## config.mk

```make
export PLATFORM = asap7
export DESIGN_NAME = fifo_dual_reader
export DESIGN_NICKNAME = d
export VERILOG_FILES = /design/src/rtl/fifo_dual_reader.sv
export SDC_FILE = /design/constraint.sdc
export NUM_CORES = 1
export LEC_CHECK = 0
export ABC_AREA = 1
export BUFFER_PORTS_ARGS = -buffer_cell BUFx3_ASAP7_75t_R
export CORE_AREA = 0.8 0.8 15.9 10.1
export CORNER = TC
export CTS_BUF_LIST = BUFx2_ASAP7_75t_R BUFx4_ASAP7_75t_R BUFx8_ASAP7_75t_R
export CTS_CLUSTER_SIZE = 16
export DETAILED_ROUTE_END_ITERATION = 8
export DIE_AREA = 0 0 16.7 10.9
export PLACE_DENSITY = 0.79
export SLEW_MARGIN = 10
export SYNTH_ARGS = -nofsm -noshare
export SYNTH_HDL_FRONTEND = slang
export SYNTH_SLANG_ARGS = --single-unit
```

## constraint.sdc

```tcl
# times in ps, capacitances in fF
create_clock -name clk -period 330 [get_ports clk]
set_input_delay 49.5 -clock clk [delete_from_list [all_inputs] [get_ports clk]]
set_output_delay 49.5 -clock clk [all_outputs]
set_load 2 [all_outputs]
```

## src/rtl/fifo_dual_reader.sv

```systemverilog
// Burst reader draining a dual-port FIFO into two independent valid/ready channels.
// Optional build macro FIFO_DUAL_READER_LOCKSTEP_EN makes both ports pop only as a pair.
module fifo_dual_reader #(
  parameter int unsigned DataWidth  = 32,
  parameter int unsigned BufferSize = 16,
  parameter int unsigned LenWidth   = 8
) (
  input  logic                  clk,
  input  logic                  aclr,
  input  logic                  Start,
  input  logic [LenWidth-1:0]   Len,
  output logic                  Busy,
  output logic                  Done,
  input  logic                  Empty,
  input  logic [BufferSize-1:0] ReadyM,
  input  logic [DataWidth-1:0]  DataOut1,
  input  logic [DataWidth-1:0]  DataOut2,
  output logic                  Pop1,
  output logic                  Pop2,
  output logic                  P_Valid,
  output logic [DataWidth-1:0]  P_Data,
  input  logic                  P_Ready,
  output logic                  M_Valid,
  output logic [DataWidth-1:0]  M_Data,
  input  logic                  M_Ready
);

  typedef enum logic [1:0] {
    ST_IDLE  = 2'd0,
    ST_RUN   = 2'd1,
    ST_FLUSH = 2'd2,
    ST_DONE  = 2'd3
  } state_t;

  state_t                r_state;
  logic [LenWidth-1:0]   r_rem_p;
  logic [LenWidth-1:0]   r_rem_m;
  logic                  r_p_valid;
  logic                  r_m_valid;
  logic [DataWidth-1:0]  r_p_data;
  logic [DataWidth-1:0]  r_m_data;
  logic                  r_busy;
  logic                  r_done;

  logic                  w_run;
  logic                  w_p_ok;
  logic                  w_m_ok;
  logic                  w_pop_p;
  logic                  w_pop_m;
  logic [LenWidth-1:0]   w_rem_p_nxt;
  logic [LenWidth-1:0]   w_rem_m_nxt;

  // A port may pop when its FIFO side has data, words remain and its output slot frees this edge.
  assign w_run  = (r_state == ST_RUN);
  assign w_p_ok = w_run & ~Empty & (r_rem_p != '0) & (~r_p_valid | P_Ready);
  assign w_m_ok = w_run & (|ReadyM) & (r_rem_m != '0) & (~r_m_valid | M_Ready);

`ifdef FIFO_DUAL_READER_LOCKSTEP_EN
  assign w_pop_p = w_p_ok & w_m_ok;
  assign w_pop_m = w_p_ok & w_m_ok;
`else
  assign w_pop_p = w_p_ok;
  assign w_pop_m = w_m_ok;
`endif

  // Pop is gated by a nonzero count, so the decrement cannot wrap.
  assign w_rem_p_nxt = w_pop_p ? (r_rem_p - LenWidth'(1)) : r_rem_p;
  assign w_rem_m_nxt = w_pop_m ? (r_rem_m - LenWidth'(1)) : r_rem_m;

  assign Pop1    = w_pop_p;
  assign Pop2    = w_pop_m;
  assign P_Valid = r_p_valid;
  assign M_Valid = r_m_valid;
  assign P_Data  = r_p_data;
  assign M_Data  = r_m_data;
  assign Busy    = r_busy;
  assign Done    = r_done;

  always_ff @(posedge clk or negedge aclr) begin
    if (!aclr) begin
      r_state   <= ST_IDLE;
      r_rem_p   <= '0;
      r_rem_m   <= '0;
      r_p_valid <= 1'b0;
      r_m_valid <= 1'b0;
      r_p_data  <= '0;
      r_m_data  <= '0;
      r_busy    <= 1'b0;
      r_done    <= 1'b0;
    end else begin
      // Output slots: a pop refills, an accepted word without refill empties.
      if (w_pop_p) begin
        r_p_data  <= DataOut1;
        r_p_valid <= 1'b1;
      end else if (r_p_valid && P_Ready) begin
        r_p_valid <= 1'b0;
      end
      if (w_pop_m) begin
        r_m_data  <= DataOut2;
        r_m_valid <= 1'b1;
      end else if (r_m_valid && M_Ready) begin
        r_m_valid <= 1'b0;
      end

      r_rem_p <= w_rem_p_nxt;
      r_rem_m <= w_rem_m_nxt;
      r_done  <= 1'b0;

      case (r_state)
        ST_IDLE: begin
          if (Start) begin
            r_rem_p <= Len;
            r_rem_m <= Len;
            r_busy  <= 1'b1;
            if (Len == '0) begin
              r_state <= ST_DONE;
              r_done  <= 1'b1;
            end else begin
              r_state <= ST_RUN;
            end
          end
        end
        ST_RUN: begin
          if ((w_rem_p_nxt == '0) && (w_rem_m_nxt == '0)) begin
            r_state <= ST_FLUSH;
          end
        end
        ST_FLUSH: begin
          if (!r_p_valid && !r_m_valid) begin
            r_state <= ST_DONE;
            r_done  <= 1'b1;
          end
        end
        ST_DONE: begin
          r_state <= ST_IDLE;
          r_busy  <= 1'b0;
        end
        default: begin
          r_state <= ST_IDLE;
          r_busy  <= 1'b0;
        end
      endcase
    end
  end

endmodule

```

==> reports/results.ini, run 1 <==
[outcome]
status=complete, no violations

[setup_path]
critPathLaunchType=flop
cp_max_fo=4
cp_num_cells=7
crit_family=flip-flops
r2r_cells=11
end_kind=output port
regToRegSetupSlack_ps=13
critPathSlowestCell=DFFASRHQNx1
rr_endpoint=r_state[0]
required_ps=281
path_buf_inv=3
arrival_ps=271
rr_startpoint=r_rem_p[3]
critPathKind=reg -> out
critical-path-max-stage-delay_ps=69
path_cells=INVx2, NOR2x2, NAND2x1, AOI21x1, NAND2x2, INVx3, BUFx3

[clock_network]
cts_buffers=9
ctsLongestPathBuffers=2
cts_tree=done
ctsHtreeMaxLevel=3
cts.clk_slew.worst_paths_ps=29
clkSinkCount=86
root_buffer=BUFx4
worstSkewPairLatency_ps=65

[timing]
maxSlewViolCount=0
final.setup_skew_ps=5.48
finalCriticalPeriod_ps=321
period_share_pct=97.2
max_freq_mhz=3120
worst_slew_pin_slew_ps=123
whs_ps=6.70
setup_viol=0
hold_viol=0
worst_slack_ps=9.24
slew_headroom_pct=61.7

[layout]
multi_input_area_um2=26.2
final_cell_mix=BUFx3 (192), INVx1 (91), DFFASRHQNx1 (86), TIEHIx1 (86), AO21x1 (83)
final_core_util_pct=63.3
final_cell_count_no_fill=819
drive_above_1_share_pct=33.0
syn2layout_area_growth_pct=35.5
nNetsFinal=840
regArea_um2=32.6
fill_cells=731
diodes=0
layout_commonest_cell=BUFx3

[detailed_routing]
vias_per_cell=6.34
wl_per_cell_um=1.78
drt-total-wl_mm=1.46
drt_iter0_drc=80
drc=0
dr.pass1.iters=4
antenna_left=0
vias=5194

[grt]
grt_use_total_pct=9.74
overflow=0
first_global_vias=5172
grt_pass1_wl_mm=2.34
grt_max_degree=49

[floorplan]
core-area_um2=138
start_util_pct=46.7
pin_count=164
num_rows=34
dieArea_um2=182
fp.dieW_um=16.7
die_h_um=10.9

[flow_run]
cap_violations=0

[logic_synthesis]
avgSynthCellArea_um2=0.135
yosysUniqueCellTypes=26
synth_area_um2=64.6
ys_ff_latch=86
yosysSeqAreaShare_pct=50.4
netlist_instances=478
synth_warnings=1

[placement]
gp_congestion=0.566
place_inst=788
dp_hpwl_mm=1.12
io_buffer_count=163
place_ws_ps=0.856

[power_and_ir_drop]
p_leak_nw=62.3
power_density_nw_per_um2=20900
total_power_mw=1.83
peakVddDrop_v=0.00539

[worst_hold_path]
hold_path.class=in -> async

==> logic make-up after synthesis <==
group | synth area share (%)
AND/OR/NAND/NOR | 21.7
XOR/XNOR | 1.98
other | 0.0677
buffers and inverters | 9.11
flip-flops | 50.4
AO/OA/AOI/OAI | 16.7
==> routing by layer <==
metal  share of wire, %  GRT usage [%]  routed length, um
M7                    0              0                  0
M4                   12           3.96                174
M5                  4.6           3.26                 67
M3                   45           18.1                655
M2                   38           22.7                560
M6                    0              0                  0
==> stage by stage <==
step / TNS, ps / area, um2
6_report: 0 / 87.6
5_1_grt: -2.04 / 87.6
4_1_cts: 0 / 86.9
3_5_place_dp: 0 / 84.5
3_3_place_gp: 0 / 84.5
2_1_floorplan: -1.34 / 68.4
==> area by class of cell <==
class,instances,share of cell area [%]
sequential,86,37.2
multi-input combinational,274,29.9
timing repair buffer,195,19.6
inverter,94,4.76
tie,86,4.29
tap,68,2.26
clock buffer,11,1.33
clock inverter,5,0.582
==> power breakdown <==
group          leakage (nW)  internal, mW  switching (mW)
logic                  45.7         0.513           0.544
registers              14.6         0.517          0.0679
clock network          2.02        0.0714           0.113
==> Yosys cell counts, drive strengths merged <==
cell type,count,area [um2]
INV,94,4.17
DFFASRHQN,86,32.6
AO21,83,7.26
AND3,66,5.77
NAND2,33,3.06
NOR2,26,2.33
BUF,23,1.72
AND2,13,1.14
OAI21,13,1.52
AOI21,11,1.28
NAND3,6,0.962
XOR2,6,0.962
OA21,4,0.408
OR3,4,0.350
OA211,2,0.233
OR4,2,0.204
XNOR2,2,0.321
AND4,1,0.102
AO32,1,0.117
OR2,1,0.0875
TIEHI,1,0.0437
==> registers in the layout (all words and copies together), names as in the netlist <==
register and flops:
Done 1, P_Data 32, Busy 1, P_Valid 1
r_rem_m 8, r_rem_p 8, r_state 2, M_Valid 1
M_Data 32
==> how the worst max path moves through the flow <==
stage,start,to
after floorplan,r_state[1],r_state[0]
after global placement,r_state[1],r_state[0]
after detailed placement,r_state[1],r_state[0]
after CTS,r_state[1],r_state[0]
after global routing,r_state[1],Pop1
final,r_state[1],Pop1
==> timing repair <==
| action | CTS | global route |
|---|---|---|
| setup buffers | 7 | 7 |
| resized for setup | 0 | 2 |
| hold endpoints to repair | 28 | 0 |
| endpoints found under the setup margin | 3 | 3 |
| hold buffers | 1 | 0 |
| pin swaps | 3 | 4 |
(Power assumes the default switching activity.)
==> run 2, diff against run 1 <==
Settings changed: ABC_AREA 1 to unset, CORE_AREA 0.8 0.8 15.9 10.1 to 0.8 0.8 15.4 9.8, DIE_AREA 0 0 16.7 10.9 to 0 0 16.2 10.6, PLACE_DENSITY 0.79 to 0.78.
==> run 2 against run 1 <==
Utilization up 3.6 points. Sequential power down 9.6%. Register-to-register slack worse by 11 ps.
==> reports/results.ini, run 2 <==
[outcome]
status=complete, no violations  ; unchanged

[logic_synthesis]
synth.top_cells.by_area=DFFASRHQNx1 (55%), AO21x1 (12%), NOR2x1 (9.5%)  ; was DFFASRHQNx1 (50%), AO21x1 (11%), AND3x1 (8.9%)
synth_top_area_cell=DFFASRHQNx1  ; unchanged
synth_warnings=1  ; unchanged
yosysSeqAreaShare_pct=55.4  ; was 50.4%
ys_dominant_reg_cell=DFFASRHQNx1  ; unchanged
yosysMostFrequentCell=DFFASRHQNx1  ; was INVx1
yosysUniqueCellTypes=27  ; was 26
synth_common_cells=DFFASRHQNx1 (86), AO21x1 (81), INVx1 (79), NOR2x1 (64), BUFx2 (15)  ; was INVx1 (91), DFFASRHQNx1 (86), AO21x1 (83), AND3x1 (66), NAND2x1 (30)
netlist_instances=409  ; was 478
async_reset_ff_share_pct=100  ; unchanged
synth.top_cell.area_share_pct=55.4  ; was 50.4%
avgSynthCellArea_um2=0.144  ; was 0.135 um2
synth_area_um2=58.8  ; was 64.6 um2
ys_ff_latch=86  ; unchanged

[detailed_routing]
drc=0  ; unchanged
wl_m3_um=581  ; was 655 um
drt_iter0_drc=135  ; was 80
wl_m4_um=185  ; was 174 um
antenna_left=0  ; unchanged
wl_per_cell_um=1.63  ; was 1.78 um
dr.pass1.iters=4  ; unchanged
vias_per_cell=5.90  ; was 6.34
drt-total-wl_mm=1.33  ; was 1.46 mm
m2Wirelength_um=512  ; was 560 um
vias=4805  ; was 5,194

[setup_path]
critical-path-max-stage-delay_ps=71  ; was 69 ps
worstSetupStartpoint=r_state[0]  ; was r_state[1]
critPathLaunchType=flop  ; unchanged
end_kind=flop  ; was output port
rr_startpoint=r_state[0]  ; was r_rem_p[3]
critPathSlowestCell=DFFASRHQNx1  ; unchanged
cp_max_fo=6  ; was 4
path_cells=BUFx3, OR4x1, NOR2x2, AND3x1, XNOR2x2, OR5x1, AO22x2  ; was INVx2, NOR2x2, NAND2x1, AOI21x1, NAND2x2, INVx3, BUFx3
required_ps=393  ; was 281 ps
critPathKind=reg -> reg  ; was reg -> out
arrival_ps=392  ; was 271 ps

[floorplan]
pin_count=164  ; unchanged
fp.dieW_um=16.2  ; was 16.7 um
num_rows=33  ; was 34
core-area_um2=130  ; was 138 um2
dieArea_um2=172  ; was 182 um2
die_h_um=10.6  ; was 10.9 um
start_util_pct=45.3  ; was 46.7%

[clock_network]
clkSinkCount=86  ; unchanged
cts_buffers=9  ; unchanged
cts_tree=done  ; unchanged
worstSkewPairLatency_ps=65  ; about the same
ctsHtreeMaxLevel=3  ; unchanged
cts.clk_slew.worst_paths_ps=27  ; was 29 ps
ctsLongestPathBuffers=2  ; unchanged
root_buffer=BUFx4  ; unchanged

[timing]
max_freq_mhz=3050  ; was 3120 MHz
setup_tns_ps=0  ; unchanged
setup_viol=0  ; unchanged
worst_slew_pin_slew_ps=140  ; was 123 ps
period_share_pct=99.5  ; was 97.2%
final.setup_skew_ps=4.11  ; was 5.48 ps
rsz0062_at_grt=true
finalCriticalPeriod_ps=328  ; was 321 ps
hold_viol=0  ; unchanged
maxSlewViolCount=0  ; unchanged
slew_headroom_pct=56.1  ; was 61.7%

[flow_run]
cap_violations=0  ; unchanged

[layout]
final_core_util_pct=66.9  ; was 63.3%
drive_above_1_share_pct=41.8  ; was 33.0%
layout_commonest_cell=BUFx3  ; unchanged
nNetsFinal=838  ; was 840
diodes=0  ; unchanged
final_cell_mix=BUFx3 (187), DFFASRHQNx1 (86), TIEHIx1 (86)  ; was BUFx3 (192), INVx1 (91), DFFASRHQNx1 (86), TIEHIx1 (86), AO21x1 (83)
syn2layout_area_growth_pct=47.8  ; was 35.5%
final_cell_count_no_fill=815  ; was 819
post-route-cell-area_um2=87.0  ; was 87.6 um2

[power_and_ir_drop]
total_power_mw=1.37  ; was 1.83 mW
p_leak_nw=62.5  ; was 62.3 nW
peakVddDrop_v=0.00454  ; was 0.00539 V
power_density_nw_per_um2=15700  ; was 20,900 nW/um2

[grt]
grt_use_total_pct=9.67  ; was 9.74%
grt_max_degree=49  ; unchanged
first_global_vias=4684  ; was 5,172
overflow=0  ; unchanged
grt_pass1_wl_mm=2.15  ; was 2.34 mm

[placement]
placed_cell_area_um2=79.5  ; was 84.5 um2
dp_hpwl_um=984  ; was 1.12 mm
io_buffer_count=163  ; unchanged
gp_congestion=0.545  ; was 0.566
place_inst=726  ; was 788

[worst_hold_path]
hold_path.class=in -> async  ; unchanged

run 2: cell types whose count changed after synthesis, moves of 8 or more:
cell     delta
INVx1      -12
AOI21x1     -8
OAI21x1    -11
NAND2x1    -24
AND3x1     -57
NOR2x1     +39
run 2: kinds of logic after synthesis:
family | share of synthesized area, %
XOR/XNOR | 2.75
other | 0.0743
buffers and inverters | 8.52
flip-flops | 55.4
AO/OA/AOI/OAI | 15.4
AND/OR/NAND/NOR | 17.9
run 2: worst paths after layout:
path	end	slack (ps)	cells after the start
worst max register to register	r_state[0]	2	7
max in group asynchronous	M_Data[6]	217	3
min in group clk	M_Valid	5	3
worst max-delay path	r_state[0]	2	7
worst min-delay path	P_Data[25]	4	2
worst min register to register	M_Data[0]	72	2
run 2: area by class of cell:
type | instances | area [um2]
inverters | 79 | 3.47
flip-flops and latches | 86 | 32.6
tie cells | 86 | 3.76
well taps | 66 | 1.92
repair buffers | 258 | 22.1
fillers | 684 | 43.0
clock buffers | 10 | 1.09
multi-input cells | 224 | 21.4
clock inverters | 6 | 0.554
run 2: worst max-delay path: cells and delay by family, from the launching register on:
family	cells	cell delay [ps]
flip-flops	1	71
buffers and inverters	1	27
XOR/XNOR	1	39
AO/OA/AOI/OAI	1	30
AND/OR/NAND/NOR	4	156
run 2: report_power, final:
part	internal [mW]	total (mW)	switching, mW	leakage, nW
Sequential	0.442	0.529	0.0871	15.0
Combinational	0.363	0.657	0.294	45.5
Clock	0.0690	0.181	0.112	1.98
Total	0.874	1.37	0.494	62.5
run 2: layer usage:
metal / up-vias / track usage (%) / part of all wire, %
M7: - / 0 / 0
M2: 2481 / 23.3 / 38
M4: 82 / 4.58 / 14
M1: 1867 / - / -
M6: 0 / 0 / 0
M5: 0 / 2.56 / 3.9
M3: 375 / 17.4 / 44
run 2: what timing repair did:
item | CTS | global route
endpoints found under the setup margin | 4 | 4
hold endpoints to repair | 72 | 5
resized for setup | 4 | 3
setup buffers | 8 | 3
hold buffers | 58 | 5
pin swaps | 3 | 5
run 2: metrics by stage:
| step | hold WS [ps] | setup slack (ps) |
|---|---|---|
| floorplan | 28.3 | 0.0415 |
| global placement | 62.7 | 2.62 |
| finish | 4.33 | 1.69 |
| detailed placement | 62.8 | -3.30 |
| global route | 1.38 | -0.917 |
| CTS | 0.0952 | 1.12 |
==> run 3, diff against run 2 <==
Settings changed: CTS_CLUSTER_SIZE 16 to unset.
Clock period 330 ps to 275 ps, I/O delays scaled along.
==> run 3 against run 2 <==
The run now ends with setup timing unresolved. Via count rose by 5.3%. Sequential share of layout area is 3.0 points lower. Clock-buffer cell count is 1 higher. Routed wire length rose by 7.1%. Final cell count is 4.4% higher. Register-to-register slack got worse by 61 ps.
==> reports/results.ini, run 3 (synthesized netlist as in run 2, its figures left out) <==
[outcome]
status=finished, violations left  ; was complete, no violations
violations=setup timing

[floorplan]
pin_count=164  ; unchanged
die_h_um=10.6  ; unchanged
num_rows=33  ; unchanged
fp.dieW_um=16.2  ; unchanged
dieArea_um2=172  ; unchanged
core-area_um2=130  ; unchanged
start_util_pct=45.3  ; unchanged

[placement]
io_buffer_count=163  ; unchanged
dp_hpwl_um=975  ; was 984 um
gp_congestion=0.564  ; was 0.545

[setup_path]
regToRegSetupSlack_ps=-59  ; was 2 ps
crit_family=simple AND/OR/NAND/NOR gates  ; unchanged
path_cells=AND3x1, AND4x2, NOR2x2, BUFx4f, BUFx16f, BUFx6f  ; was BUFx3, OR4x1, NOR2x2, AND3x1, XNOR2x2, OR5x1, AO22x2
path_buf_inv=3  ; was 1
required_ps=234  ; was 393 ps
arrival_ps=294  ; was 392 ps
critPathLaunchType=flop  ; unchanged
end_kind=output port  ; was flop
critPathKind=reg -> out  ; was reg -> reg
critPathSlowestCell=DFFASRHQNx1  ; unchanged
critical-path-max-stage-delay_ps=64  ; was 71 ps
cp_max_fo=14  ; was 6

[power_and_ir_drop]
p_leak_nw=73.8  ; was 62.5 nW
power_density_nw_per_um2=19000  ; was 15,700 nW/um2
peakVddDrop_v=0.00605  ; was 0.00454 V

[timing]
setup_tns_ps=-782  ; was 0 ps
setup_viol=36  ; was 0
hold_viol=0  ; unchanged
max_freq_mhz=2980
period_share_pct=122
finalCriticalPeriod_ps=335
worst_slack_ps=-60.5  ; was 1.69 ps
rsz0062_at_grt=true  ; unchanged
worst_slew_pin_slew_ps=119  ; was 140 ps
maxSlewViolCount=0  ; unchanged
final.setup_skew_ps=3.97  ; was 4.11 ps
slew_headroom_pct=62.8  ; was 56.1%

[grt]
overflow=0  ; unchanged
grt_max_degree=39  ; was 49
first_global_vias=5043  ; was 4,684
grt_use_total_pct=10.2  ; was 9.67%
grt_pass1_wl_mm=2.29  ; was 2.15 mm

[layout]
final_cell_mix=BUFx3 (201), DFFASRHQNx1 (86), TIEHIx1 (86)  ; was BUFx3 (187), DFFASRHQNx1 (86), TIEHIx1 (86)
syn2layout_area_growth_pct=60.7  ; was 47.8%
final_core_util_pct=72.8  ; was 66.9%
drive_above_1_share_pct=47.9  ; was 41.8%
layout_commonest_cell=BUFx3  ; unchanged
nNetsFinal=874  ; was 838
diodes=0  ; unchanged
fill_cells=613  ; was 684

[clock_network]
cts_tree=done  ; unchanged
root_buffer=BUFx4  ; unchanged
ctsLongestPathBuffers=2  ; unchanged
worstSkewPairLatency_ps=64  ; was 65 ps
cts_buffers=9  ; unchanged
cts.clk_slew.worst_paths_ps=27  ; about the same
ctsHtreeMaxLevel=3  ; unchanged
clkSinkCount=86  ; unchanged

[detailed_routing]
vias_per_cell=5.94  ; was 5.90
drt-total-wl_mm=1.43  ; was 1.33 mm
drc=0  ; unchanged
vias=5058  ; was 4,805
drt_iter0_drc=83  ; was 135
antenna_left=0  ; unchanged
dr.pass1.iters=4  ; unchanged
wl_per_cell_um=1.68  ; was 1.63 um

[worst_hold_path]
hold_path.class=in -> reg  ; was in -> async

[flow_run]
cap_violations=0  ; unchanged

==> run 3: changes by cell type in the layout (fill, tap and decap cells not counted), sizes merged <==
cell and change:
INV -1, BUF +37
==> run 3: where the power goes <==
group          total, mW  leakage [nW]  internal, mW  switching, mW
Clock              0.211          1.84        0.0832          0.128
Combinational      0.954          57.0         0.551          0.403
Sequential         0.631          15.0         0.525          0.105
Total               1.80          73.8          1.16          0.636
==> run 3: worst paths after layout <==
kind,start,to,cells after the start
min,DataOut2[15],M_Data[15],4
min reg2reg,Busy,Busy,2
max in group asynchronous,aclr,M_Data[26],4
min in group asynchronous,aclr,P_Data[27],3
max,r_rem_p[5],Pop1,6
max reg2reg,r_state[1],r_state[0],9
==> run 3: metrics by stage <==
| stage | hold slack, ps | worst slack [ps] | power (mW) | std cells | area [um2] |
|---|---|---|---|---|---|
| 6_report | 6.42 | -60.5 | 1.80 | 851 | 94.5 |
| 5_1_grt | 2.37 | -68.8 | 1.86 | 851 | 94.5 |
| 4_1_cts | 1.60 | -61.4 | 1.73 | 845 | 91.3 |
| 3_5_place_dp | 56.8 | -51.4 | 1.41 | 741 | 80.9 |
| 3_3_place_gp | 55.4 | -42.7 | 1.40 | 741 | 80.9 |
| 2_1_floorplan | 20.1 | -42.9 | 1.12 | 494 | 62.9 |
==> run 3: per-layer routing <==
layer / track usage (%) / wire, um
M2: 23.5 / 524
M3: 19.1 / 653
M4: 4.85 / 191
M5: 2.81 / 57
M6: 0 / 0
M7: 0 / 0
==> run 3: worst register-to-register path: stages, from the launching register on <==
cell	delay, ps
DFFASRHQNx1	65
BUFx3	23
INVx2	7
OR4x1	44
NOR2x2	18
BUFx6f	21
XNOR2x2	36
OR5x1	37
OR5x1	47
AO22x2	32
==> run 3: final cells by class <==
class	count	area, um2	share of cell area, %
Tie cell	86	3.76	3.98
Tap cell	66	1.92	2.04
Inverter	79	3.48	3.69
Clock inverter	5	0.408	0.432
Clock buffer	11	1.17	1.23
Timing Repair Buffer	294	28.1	29.7
Multi-Input combinational cell	224	23.1	24.5
Sequential cell	86	32.6	34.5
==> run 3: repair_timing <==
action | in CTS | in global routing
hold buffers | 67 | 0
endpoints found under the hold margin | 97 | 0
gates resized for setup | 31 | 46
pin swaps | 3 | 16
cloned | 7 | 3
setup buffers | 14 | 4
setup endpoints to repair | 67 | 40
